`src/rtl/spike_decoder_pkg.sv`:
```
// Shared types and constants for the spike-train decoder: FSM states,
// default window/width and the count-to-magnitude scale shift.
package rpu_spike_pkg;

  typedef enum logic {
    IDLE  = 1'b0,
    ACCUM = 1'b1
  } state_t;

  localparam int WINDOW_DEF = 16;
  localparam int DATA_W_DEF = 8;

  // count * (2^DATA_W / WINDOW) is a left shift by log2(2^DATA_W / WINDOW)
  localparam int SCALE_SHIFT = DATA_W_DEF - $clog2(WINDOW_DEF);

  function automatic int scale_shift(input int window, input int data_w);
    return data_w - $clog2(window);
  endfunction

endpackage

```
`src/rtl/spike_decoder_window_counter.sv`:
```
// Cycle counter plus spike accumulator for one decode window; pulses done
// on the last sample edge with the final count (accumulator + current spike).
module spike_window_counter #(
  parameter int WINDOW = 16
) (
  input  logic       clk,
  input  logic       rst_n,
  input  logic       sample,
  input  logic       spike_in,
  output logic       done,
  output logic [8:0] final_count
);

  localparam int CW = $clog2(WINDOW);

  logic [CW-1:0] cyc_reg;
  logic [8:0]    acc_reg;
  logic          last;

  assign last        = (cyc_reg == CW'(WINDOW - 1));
  assign done        = sample && last;
  assign final_count = acc_reg + 9'(spike_in);

  // Any cycle without sampling discards the partial window, so the
  // accumulator holds at most WINDOW-1 and never wraps.
  always_ff @(posedge clk or negedge rst_n) begin
    if (!rst_n) begin
      cyc_reg <= '0;
      acc_reg <= '0;
    end else if (!sample || last) begin
      cyc_reg <= '0;
      acc_reg <= '0;
    end else begin
      cyc_reg <= cyc_reg + 1'b1;
      acc_reg <= acc_reg + 9'(spike_in);
    end
  end

endmodule

```
`src/rtl/spike_decoder.sv`:
```
// Rate decoder: counts spikes over fixed windows while enabled and reports a
// scaled, saturated magnitude through a valid/ready output with overrun flag.
module spike_decoder
  import rpu_spike_pkg::*;
#(
  parameter int WINDOW = WINDOW_DEF,
  parameter int DATA_W = DATA_W_DEF
) (
  input  logic              clk,
  input  logic              rst_n,
  input  logic              enable,
  input  logic              spike_in,
  input  logic              out_ready,
  output logic              out_valid,
  output logic [DATA_W-1:0] out_data,
  output logic [8:0]        out_count,
  output logic              overrun
);

  localparam int SHIFT = scale_shift(WINDOW, DATA_W);
  localparam int SW    = 9 + DATA_W;

  state_t            state_reg, state_next;
  logic              sample;
  logic              done;
  logic [8:0]        final_count;
  logic [SW-1:0]     scaled;
  logic [DATA_W-1:0] sat_max;
  logic [DATA_W-1:0] data_next;

  always_ff @(posedge clk or negedge rst_n) begin
    if (!rst_n) state_reg <= IDLE;
    else        state_reg <= state_next;
  end

  always_comb begin
    state_next = state_reg;
    case (state_reg)
      IDLE:    if (enable)  state_next = ACCUM;
      ACCUM:   if (!enable) state_next = IDLE;
      default: state_next = IDLE;
    endcase
  end

  assign sample = (state_reg == ACCUM) && enable;

  spike_window_counter #(.WINDOW(WINDOW)) u_counter (
    .clk         (clk),
    .rst_n       (rst_n),
    .sample      (sample),
    .spike_in    (spike_in),
    .done        (done),
    .final_count (final_count)
  );

  assign sat_max   = {DATA_W{1'b1}};
  assign scaled    = SW'(final_count) << SHIFT;
  assign data_next = (scaled > SW'(sat_max)) ? sat_max : scaled[DATA_W-1:0];

  // A completing window always wins over a transfer; it only counts as an
  // overrun when the previous result is still pending and not being taken.
  always_ff @(posedge clk or negedge rst_n) begin
    if (!rst_n) begin
      out_valid <= 1'b0;
      out_data  <= '0;
      out_count <= '0;
      overrun   <= 1'b0;
    end else if (done) begin
      out_valid <= 1'b1;
      out_data  <= data_next;
      out_count <= final_count;
      if (out_valid && !out_ready) overrun <= 1'b1;
    end else if (out_valid && out_ready) begin
      out_valid <= 1'b0;
    end
  end

endmodule

```
`config.mk`:
```
export PLATFORM = ihp-sg13g2
export DESIGN_NAME = spike_decoder
export DESIGN_NICKNAME = d
export VERILOG_FILES = /design/src/rtl/spike_decoder_pkg.sv /design/src/rtl/spike_decoder_window_counter.sv /design/src/rtl/spike_decoder.sv
export SDC_FILE = /design/constraint.sdc
export NUM_CORES = 1
export LEC_CHECK = 0
export ABC_AREA = 1
export BUFFER_PORTS_ARGS = -buffer_cell sg13g2_buf_2
export CAP_MARGIN = 15
export CORE_AREA = 20 20 86 89
export DETAILED_ROUTE_END_ITERATION = 8
export DIE_AREA = 0 0 106 109
export GPL_ROUTABILITY_DRIVEN = 0
export GPL_TIMING_DRIVEN = 0
export PLACE_DENSITY = 0.9
export SLEW_MARGIN = 30
export SYNTH_ARGS = -nofsm -noshare
export SYNTH_HDL_FRONTEND = slang
export SYNTH_SLANG_ARGS = --single-unit
```
`constraint.sdc`:
```
create_clock -name clk -period 2.7 [get_ports clk]
set_input_delay 0.54 -clock clk [delete_from_list [all_inputs] [get_ports clk]]
set_output_delay 0.54 -clock clk [all_outputs]
set_load 0.02 [all_outputs]
```
# == Yosys cells after proc, flatten, opt, wreduce, memory -nomap -nowiden ==
# Cells that the tools add are included.
# W data, S select, Z words.
# op_classes
n_addsub,2
mul,0
div_mod_pow,0
n_lt_le_gt_ge,1
n_eq_ne,1
shift,0
mux,6
bitwise_logic,0
reduce_logical,9
# op_table
cell,count
$gt A13 B8 Y1 const B,1
$add A9 B1 Y9,1
$mux W9,1
$mux W8,1
$add A4 B1 Y4 const B,1
$eq A4 B4 Y1 const B,1
$logic_and A1 B1 Y1,4
$mux W4,1
$mux W1,3
$logic_not A1 Y1,2
$reduce_and A2 Y1,1
$reduce_bool A2 Y1,1
$logic_or A1 B1 Y1,1
# totals
register_bits,33
latchBits,0
mem_bits_rw,0
romBits,0
out_inout_bits,19
elab_cells,26
memories,0

# == Logic depth before layout (Yosys ltp) ==
# Gate-level depths: netlist of the first run.
# logic_depth
ltp_word,4
ltp_mapped,10
depth_no_buf,10

# == Cells and area by module ==
# From an unflattened synthesis of the first run, not the netlist that was laid out.
# hier_totals
hier_cells,124
area_unflattened_um2,2356.9
# by_module_without_submodules
mod,instances,cells_each,area_per_inst_um2
spike_decoder,1,61,1284.6
spike_window_counter,1,63,1072.3

# == Least setup slack after synthesis of the first run ==
# OpenSTA, ideal clock, no wires.
# synth_timing
path_kind,input to register
from,input port spike_in
to,register out_data[3]
setup_ns,0.127
t_arrival_ns,1.345
t_required_ns,2.573
setup_slack_ns,1.228
cell_stages,8
path_cell_list,nand2_2 > nor3_2 > nand4_1 > nor2b_2 > nand2_2 > nand2b_2 > nand3_1 > nand3_1
# synth_via
elab_chain_len,3
# synth_rtl
item,line_no,text
from (decl),spike_decoder.sv:12,"input logic spike_in,"
$add A9 B1 Y9,spike_decoder_window_counter.sv:22,assign final_count = acc_reg + 9'(spike_in);
$gt A13 B8 Y1,spike_decoder.sv:58,assign data_next = (scaled > SW'(sat_max)) ? sat_max : scaled[DATA_W-1:0];
$mux W8,spike_decoder.sv:58,
to (signal assigned),spike_decoder.sv:70,out_data <= data_next;
to (decl),spike_decoder.sv:15,"output logic [DATA_W-1:0] out_data,"
# Every way passes these cells.
# A chain may end at the register's enable or synchronous reset.

# == Final worst setup path of the first run ==
# layout_timing
from,input port spike_in
to,register out_data[5]
# layout_via
elab_chain_len,3
# layout_rtl
item,line_no
$add A9 B1 Y9 (*),spike_decoder_window_counter.sv:22
$gt A13 B8 Y1,spike_decoder.sv:58
$mux W8 (*),spike_decoder.sv:58
# Mark *: on every way between the ends. The rest lies on a longest branch, timed or not.

==> results of run 1 <==
[per-stage QoR]
| step | hold WS (ps) | cells | instance area, um2 | total power, W |
|---|---|---|---|---|
| floorplan | 246 | 129 | 2320 | 0.000614 |
| global placement | 256 | 152 | 2530 | 0.000621 |
| detailed placement | 261 | 159 | 2580 | 0.000624 |
| CTS | 276 | 170 | 2670 | 0.000784 |
| global route | 292 | 170 | 2670 | 0.000804 |
| finish | 277 | 170 | 2670 | 0.000779 |
[cell usage after synthesis, drive strengths merged]
cell type	n	share of area [%]
nor2b	3	1.3
inv	15	3.5
nand2	16	5.5
a21oi	9	3.5
xnor2	2	1.3
nand4	1	0.47
xor2	3	1.9
dfrbpq	30	63
nor2	21	6.6
a21o	5	2.7
o21ai	4	1.6
buf	6	1.9
nor3	3	1.8
nand3	9	3.5
nand2b	2	1.0
[cell families (layout without fill, tap and decap cells)]
group                  count (synthesis)  count (layout)  share of synthesized area, %
AND/OR/NAND/NOR                       55              55                          20.2
flip-flops                            30              30                          63.4
AO/OA/AOI/OAI                         18              18                          7.83
XOR/XNOR                               5               5                          3.13
buffers and inverters                 21              62                          5.40
[critical path: cells and delay by family]
family / cells / cell delay [ps]
buffers and inverters: 1 / 70
AND/OR/NAND/NOR: 8 / 1000
[cell usage in the layout, fill, tap and decap left out]
cell,n
buf_2,32
dfrbpq_1,30
nor2_1,21
inv_1,17
nand2_1,13
buf_1,13
nand3_1,9
a21oi_1,9
a21o_1,5
o21ai_1,4
nand2_2,3
xor2_1,3
nor3_2,2
xnor2_1,2
nor2b_1,2
nand4_1,1
nor2b_2,1
nor3_1,1
nand2b_2,1
nand2b_1,1
[path summary, 6_finish.rpt]
check,cells after the start,end
min in group asynchronous,1,out_data[5]$_DFFE_PN0P_
max,9,out_data[5]$_DFFE_PN0P_
max reg2reg,8,out_data[5]$_DFFE_PN0P_
min,1,u_counter.cyc_reg[0]$_DFF_PN0_
max in group asynchronous,3,out_count[0]$_DFFE_PN0P_
min reg2reg,1,u_counter.cyc_reg[0]$_DFF_PN0_
[per-layer routing]
layer   up-vias  routed length (um)  track usage, %
Metal2      439                2030            12.8
Metal4        0                  65               0
Metal3       15                1690            7.96
Metal1      513                   -               -
Metal5        -                   0               0
[area by class of cell]
cell class / instances / area share, %
clock inverter: 2 / 0.408
timing repair buffer: 30 / 9.72
inverter: 15 / 3.06
multi-input combinational: 78 / 27.1
buffer: 6 / 1.63
sequential: 30 / 55.1
clock buffer: 9 / 3.06
[where the power goes]
group | internal, W | switching, W
Clock | 0.0000673 | 0.0000955
Sequential | 0.000599 | 0.00000110
Combinational | 0.00000461 | 0.0000112
==> reports/metrics.cfg, run 1 <==
[outcome]
status=completed

[worst_setup_path]
path_max_fanout=6
arrival_ps=1620
r2r_slack_ps=1340
cpPeakStageDelay_ps=250
cp.required_ps=2800
worstReg2RegStart=u_counter.acc_reg[0]$_DFF_PN0_
cp-startpoint=spike_in
slowest_stage=nand4_1
worstSetupStartpointType=primary input
crit_type=primary input to register
cp-end-kind=register
crit_chain=buf_2 -> nand2_2 -> nor3_2 -> nand4_1 -> nor2b_2 -> nand2_2 -> nand2b_2 -> nand3_1 -> nand3_1

[sta]
finalClockSkew_ps=9.61
rsz0062_at_grt=no
setup_violations=0
tightest_slew_ps=234
fanout_violations=0
maxSlewViolCount=0
min_period_ps=1520
max_freq_mhz=656
period_share_pct=56.5
final-hold-violation-count=0
slew_headroom_pct=90.7
fin_ws_ps=1180
fin_setup_tns_ps=0

[grt]
grt_overflow_total=0
antenna_found_initial=0
track_usage_pct=5.07
grt_max_degree=9
grt_pass1_vias=1057
grt_pass1_wl_um=6310

[routing]
wire_per_inst_um=22.3
drt-pass1-iter-count=4
drtIter0Drc=28
drc=0
ant_nets=0
wl_um=3790
dr_total_vias=967
vias_per_cell=5.69

[pwr]
p_per_area_nw_per_um2=292
p_leak_nw=110
peakVddDrop_v=0.00312

[synthesis]
netlist_area_um2=2320
synth_fp_nets=134
synth-seq-area-share_pct=63.4
postSynthCellCount=129
ys_warn_count=1
syn_avg_cell_area_um2=18.0
ys_ff_latch=30
synth_cell_types=19

[final_layout]
diodes=0
fin_nets=175
fill_cells=219
area_growth_pct=15.2
layout-drive-gt1-share_pct=22.9
multi_input_area_um2=722
ff_latch_area_um2=1470
final_core_util_pct=63.2

[place]
port_buffers=23
pre_cts_ws_ps=939
dp_hpwl_um=2950

[clock_tree]
numClockSinks=30
holdBufCountCts=0
h-tree-depth=3
cts_tree=built
postCtsSetupBuffers=0
numCtsBuffers=9
clk_latency_ps=230
clk_path_buf_depth=2
path_clk_slew_ps=50
cts_resized=0
cts_root_buf=buf_2

[worst_hold_path]
min_path_type=register to register
hold_start=u_counter.cyc_reg[0]$_DFF_PN0_

[floorplanning]
start_util_pct=54.8
die_h_um=109
n_tap_cell=0
die_w_um=106
die_area_um2=11600
rows=17
coreArea_um2=4230
pin_count=24

[flow_run]
cap_violations=0

Note: power is estimated with default switching activity, not from simulation.
==> inputs of run 2 (changes only) <==
--- a/config.mk
+++ b/config.mk
@@ -8,12 +8,12 @@
 export ABC_AREA = 1
 export BUFFER_PORTS_ARGS = -buffer_cell sg13g2_buf_2
 export CAP_MARGIN = 15
-export CORE_AREA = 20 20 86 89
+export CORE_AREA = 20 20 87 90
 export DETAILED_ROUTE_END_ITERATION = 8
-export DIE_AREA = 0 0 106 109
+export DIE_AREA = 0 0 107 110
 export GPL_ROUTABILITY_DRIVEN = 0
 export GPL_TIMING_DRIVEN = 0
-export PLACE_DENSITY = 0.9
+export PLACE_DENSITY = 0.88
 export SLEW_MARGIN = 30
 export SYNTH_ARGS = -nofsm -noshare
 export SYNTH_HDL_FRONTEND = slang
==> constraint.sdc (replaced) <==
create_clock -name clk -period 1.45 [get_ports clk]
set_input_delay 0.29 -clock clk [delete_from_list [all_inputs] [get_ports clk]]
set_output_delay 0.29 -clock clk [all_outputs]
set_load 0.02 [all_outputs]
==> run 2 against run 1 <==
Non-clock buffer count is 3 higher. Via count is 2.1% lower. Sequential share of layout area is 0.59 points lower. Clock skew decreased by 4.4 ps. Critical path type is now register to register. Worst hold slack worse by 130 ps. Register-to-register slack got worse by 1200 ps. Combinational power rose by 85%. Highest routed layer unchanged. Critical path depth rose by 1. Clock-buffer cell count stayed put.
==> reports/metrics.cfg, run 2 (synthesis results as in run 1) <==
[sta]
holdWs_ps=152  ; -125 ps
max_freq_mhz=755
final-hold-violation-count=0  ; unchanged
tightest_slew_ps=227  ; -7.33 ps
fin_setup_tns_ps=0  ; unchanged
period_share_pct=91.3
slew_headroom_pct=91.0  ; +0.29 points
fanout_violations=0  ; unchanged
setup_violations=0  ; unchanged
rsz0062_at_grt=no
finalClockSkew_ps=5.25  ; -4.36 ps
maxSlewViolCount=0  ; unchanged
min_period_ps=1320

[worst_setup_path]
path_max_fanout=5  ; -1
cpPeakStageDelay_ps=230  ; -20 ps
cp.required_ps=1550  ; -1250 ps
crit_family=simple AND/OR/NAND/NOR gates
crit_chain=nand2_2 -> nor3_2 -> nand4_1 -> buf_1 -> nand2_1 -> nand2_1 -> nor2_1 -> nand2_1 -> nand2_2 -> nand3_1
reg2reg_depth=10  ; +2
worstSetupStartpointType=register
arrival_ps=1430  ; -190 ps
cp-end-kind=register
crit_type=register to register
crit_top_cell=nand2_1
critical_path_depth=10  ; +1
critPathBufInv=1  ; unchanged
slowest_stage=nand4_1

[routing]
wire_per_inst_um=22.7  ; +2.0%
wl_um=3930  ; +3.8%
route.metal3.wl_um=1670  ; -1.4%
drtIter0Drc=49  ; +75%
drc=0  ; unchanged
vias_per_cell=5.47  ; -3.8%
ant_nets=0  ; unchanged
wl_metal2_um=2190  ; +8.0%
dr_total_vias=947  ; -2.1%
drt-pass1-iter-count=4  ; unchanged
wl_metal4_um=70  ; +7.7%

[worst_hold_path]
hold_depth=1  ; unchanged
min_path_type=primary input to register

[final_layout]
layout_common_cells=buf_2 (32), dfrbpq_1 (30), nor2_1 (21)
fin_nets=178  ; +1.7%
final_common_cell=buf_2
fill_cells=243  ; +11%
area_growth_pct=16.4
diodes=0  ; unchanged
fin_area_um2=2700  ; +1.1%
multi_input_area_um2=722  ; unchanged
final_core_util_pct=62.9  ; -0.23 points
layout-drive-gt1-share_pct=23.1  ; +0.18 points
ff_latch_area_um2=1470  ; unchanged

[floorplanning]
start_util_pct=54.0  ; -0.79 points
die_w_um=107  ; +0.94%
die_area_um2=11800  ; +1.9%
coreArea_um2=4290  ; +1.5%
n_tap_cell=0  ; unchanged
pin_count=24  ; unchanged
rows=17  ; unchanged
die_h_um=110  ; +0.92%

[grt]
grt_max_degree=9  ; unchanged
grt_pass1_wl_um=6390  ; +1.3%
track_usage_pct=5.24  ; +0.17 points
grt_overflow_total=0  ; unchanged
antenna_found_initial=0  ; unchanged
grt_pass1_vias=1003  ; -5.1%

[clock_tree]
h-tree-depth=3  ; unchanged
numCtsBuffers=9  ; unchanged
clk_path_buf_depth=2  ; unchanged
numClockSinks=30  ; unchanged
cts_root_buf=buf_2
cts_tree=built
clk_latency_ps=230  ; about the same
path_clk_slew_ps=50  ; about the same

[flow_run]
cap_violations=0  ; unchanged

[outcome]
status=completed

[place]
dp_hpwl_um=3060  ; +3.8%
place_area_um2=2580  ; unchanged
port_buffers=23  ; unchanged

[pwr]
p_leak_nw=107  ; -2.8%
p_per_area_nw_per_um2=538  ; +84%
peakVddDrop_v=0.00437  ; +40%

==> run 2: metal layers <==
| metal | up-vias | GRT usage (%) | part of all wire (%) |
|---|---|---|---|
| Metal1 | 517 | - | - |
| Metal2 | 414 | 13.9 | 56 |
| Metal3 | 16 | 7.71 | 42 |
| Metal4 | 0 | 0 | 1.8 |
| Metal5 | - | 0 | 0 |
==> run 2: stage by stage <==
step           setup slack [ps]  instances  total power (W)
2_1_floorplan               228        129          0.00114
3_5_place_dp              -34.8        159          0.00116
5_1_grt                    7.72        173          0.00150
4_1_cts                    80.2        170          0.00146
6_report                    126        173          0.00145
3_3_place_gp               21.0        152          0.00116
==> run 2: final timing paths <==
check                                          startpoint                              to  slack [ps]
min reg2reg                u_counter.cyc_reg[0]$_DFF_PN0_  u_counter.cyc_reg[0]$_DFF_PN0_         290
min in group asynchronous                           rst_n         out_data[6]$_DFFE_PN0P_         480
max reg2reg                u_counter.acc_reg[0]$_DFF_PN0_         out_data[4]$_DFFE_PN0P_         130
max in group asynchronous                           rst_n         out_data[3]$_DFFE_PN0P_         680
min                                                enable             state_reg$_DFF_PN0_         150
max                        u_counter.acc_reg[0]$_DFF_PN0_         out_data[4]$_DFFE_PN0P_         130
==> run 2: worst register-to-register path: stages (launching register included) <==
cell and delay (ps):
dfrbpq_1 210, nand2_2 80, nor3_2 170, nand4_1 230, buf_1 110, nand2_1 60, nand2_1 60, nor2_1 70
nand2_1 70, nand2_2 60, nand3_1 80
==> run 2: power by group <==
| part | switching (W) | internal (W) |
|---|---|---|
| clock | 0.000180 | 0.000125 |
| sequential | 0.00000211 | 0.00111 |
| combinational | 0.0000207 | 0.00000858 |
==> run 2: repair_timing <==
item                       4_1_cts  5_1_grt
setup endpoints to repair        0        6
gates resized for setup          0        0
setup buffers                    0        3
hold buffers                     0        0
==> run 2: layout make-up <==
class	instances	share of cell area, %
Clock inverter	2	0.403
Buffer	6	1.61
Sequential cell	30	54.5
Multi-Input combinational cell	78	26.8
Clock buffer	9	3.03
Inverter	15	3.03
Timing Repair Buffer	33	10.7
==> inputs of run 3 (changes only) <==
--- a/config.mk
+++ b/config.mk
@@ -8,12 +8,12 @@
 export ABC_AREA = 1
 export BUFFER_PORTS_ARGS = -buffer_cell sg13g2_buf_2
 export CAP_MARGIN = 15
-export CORE_AREA = 20 20 87 90
+export CORE_AREA = 20 20 90 93
 export DETAILED_ROUTE_END_ITERATION = 8
-export DIE_AREA = 0 0 107 110
+export DIE_AREA = 0 0 110 113
 export GPL_ROUTABILITY_DRIVEN = 0
 export GPL_TIMING_DRIVEN = 0
-export PLACE_DENSITY = 0.88
+export PLACE_DENSITY = 0.85
 export SLEW_MARGIN = 30
 export SYNTH_ARGS = -nofsm -noshare
 export SYNTH_HDL_FRONTEND = slang
==> constraint.sdc (replaced) <==
create_clock -name clk -period 1.1 [get_ports clk]
set_input_delay 0.22 -clock clk [delete_from_list [all_inputs] [get_ports clk]]
set_output_delay 0.22 -clock clk [all_outputs]
set_load 0.02 [all_outputs]
==> run 3 against run 2 <==
The run now ends with negative setup slack unresolved. Wire length grew 17%. Via count grew 13%. Sequential power grew 32%. Setup slack lost 260 ps. Sequential share of layout area shrank 4.8 points. First-iteration DRC count grew 39%. Cell area grew 10%.
==> reports/metrics.cfg, run 3 (synthesis results as in run 1) <==
[clock_tree]
clk_latency_ps=210  ; -20 ps
path_clk_slew_ps=40  ; about the same
h-tree-depth=3  ; unchanged
cts_tree=built
holdBufCountCts=0  ; unchanged
cts_root_buf=buf_4
numClockSinks=30  ; unchanged
numCtsBuffers=9  ; unchanged
clk_path_buf_depth=2  ; unchanged

[floorplanning]
n_tap_cell=0  ; unchanged
pin_count=24  ; unchanged
die_w_um=110  ; +2.8%
coreArea_um2=4740  ; +10%
start_util_pct=48.9  ; -5.1 points
die_area_um2=12400  ; +5.6%
die_h_um=113  ; +2.7%
rows=18  ; +1

[worst_setup_path]
path_max_fanout=5  ; unchanged
cp-startpoint=u_counter.acc_reg[0]$_DFF_PN0_
slowest_stage=dfrbpq_2
reg2reg_depth=9  ; -1
crit_path_end=out_data[3]$_DFFE_PN0P_
crit_type=register to register
crit_chain=nand2_2 -> nor3_2 -> nand4_1 -> buf_1 -> nor2b_2 -> nand3_1 -> nand3_1 -> buf_4 -> nand3_1
critPathBufInv=2  ; +1
cp-end-kind=register
timing.rr.end=out_data[3]$_DFFE_PN0P_
worstReg2RegStart=u_counter.acc_reg[0]$_DFF_PN0_
arrival_ps=1320  ; -110 ps
critical_path_depth=9  ; -1
worstSetupStartpointType=register
cpPeakStageDelay_ps=190  ; -40 ps
cp.required_ps=1190  ; -360 ps
r2r_slack_ps=-130  ; -260 ps
crit_family=simple AND/OR/NAND/NOR gates
crit_top_cell=nand3_1

[place]
dp_hpwl_um=3140  ; +2.6%
dp_cells=159  ; unchanged
port_buffers=23  ; unchanged

[grt]
grt_pass1_vias=1117  ; +11%
antenna_found_initial=0  ; unchanged
grt_max_degree=9  ; unchanged
grt_pass1_wl_um=7300  ; +14%
grt_overflow_total=0  ; unchanged
track_usage_pct=5.54  ; +0.29 points

[sta]
min_period_ps=1230  ; -92.2 ps
setup_violations=8  ; +8
fanout_violations=0  ; unchanged
period_share_pct=112  ; +21 points
tightest_slew_ps=230  ; +3.61 ps
maxSlewViolCount=0  ; unchanged
max_freq_mhz=812  ; +7.5%
final-hold-violation-count=0  ; unchanged
finalClockSkew_ps=3.03  ; -2.22 ps
rsz0062_at_grt=yes
slew_headroom_pct=90.8  ; -0.14 points
fin_setup_tns_ps=-818  ; -818 ps
fin_ws_ps=-132  ; -258 ps
holdWs_ps=99.3  ; -52.3 ps

[routing]
vias_per_cell=5.58  ; +2.0%
wl_metal4_um=58  ; -17%
drtIter0Drc=68  ; +39%
drt-pass1-iter-count=4  ; unchanged
wire_per_inst_um=23.9  ; +5.2%
drc=0  ; unchanged
route.metal3.wl_um=1810  ; +8.6%
ant_nets=0  ; unchanged
wl_metal2_um=2710  ; +24%
top_layer=Metal5
dr_total_vias=1072  ; +13%
wl_um=4590  ; +17%

[final_layout]
area_growth_pct=28.1
final_common_cell=buf_2
diodes=0  ; unchanged
instances_no_fill=192  ; +11%
multi_input_area_um2=755  ; +4.5%
layout-drive-gt1-share_pct=33.3  ; +10 points
fin_nets=197  ; +11%
layout_common_cells=buf_2 (28), buf_1 (27), dfrbpq_1 (27)
ff_latch_area_um2=1480  ; +0.37%
fill_cells=256  ; +5.3%

[pwr]
p_leak_nw=126  ; +17%
peakVddDrop_v=0.00528  ; +21%
p_per_area_nw_per_um2=699  ; +30%

[worst_hold_path]
min_path_type=primary input to register

[outcome]
status=finished, violations left
violations=negative setup slack

[flow_run]
cap_violations=0  ; unchanged

[run 3: metal layers]
metal   GRT usage [%]  vias up
Metal2           15.2      492
Metal5              0        -
Metal1              -      559
Metal4              0        2
Metal3           8.05       19
[run 3: worst min path at each step]
| stage | start | to | slack, ps | cells past startpoint |
|---|---|---|---|---|
| 4_1_cts | enable | state_reg$_DFF_PN0_ | 90 | 1 |
| 3_3_place_gp | u_counter.cyc_reg[0]$_DFF_PN0_ | u_counter.cyc_reg[0]$_DFF_PN0_ | 260 | 1 |
| 2_1_floorplan | u_counter.cyc_reg[0]$_DFF_PN0_ | u_counter.cyc_reg[0]$_DFF_PN0_ | 250 | 1 |
| 3_5_place_dp | u_counter.cyc_reg[0]$_DFF_PN0_ | u_counter.cyc_reg[0]$_DFF_PN0_ | 270 | 1 |
| 5_1_grt | enable | state_reg$_DFF_PN0_ | 80 | 1 |
| 6_report | enable | state_reg$_DFF_PN0_ | 100 | 1 |
[run 3: layout make-up]
class	instances	area share, %
sequential	30	49.7
multi-input combinational	78	25.4
timing repair buffer	52	15.3
clock buffer	9	4.40
inverter	15	3.18
clock inverter	2	0.367
buffer	6	1.59
[run 3: power by group]
group	switching [W]	internal [W]
Clock	0.000250	0.000304
Combinational	0.0000304	0.0000130
Sequential	0.00000267	0.00148
Total	0.000283	0.00179
[run 3: repair_timing]
| item | in CTS | in global routing |
|---|---|---|
| endpoints found under the setup margin | 16 | 22 |
| setup buffers | 16 | 12 |
| gates resized for setup | 13 | 15 |
| pin swaps | 5 | 3 |
[run 3: worst register-to-register path, stage by stage (launching register included)]
cell	delay [ps]
dfrbpq_2	190
nand2_2	60
nor3_2	120
nand4_1	140
buf_1	110
nor2b_2	60
nand3_1	130
nand3_1	100
buf_4	120
nand3_1	90
[run 3: stage by stage]
stage / total power [W] / util (%) / setup WS (ps) / area, um2
after floorplan: 0.00151 / - / -52.0 / 2320
after global placement: 0.00153 / 53.3 / -284 / 2530
after detailed placement: 0.00153 / 54.4 / -370 / 2580
after CTS: 0.00209 / 60.1 / -141 / 2850
after global routing: 0.00215 / 62.7 / -225 / 2970
final: 0.00208 / 62.7 / -132 / 2970
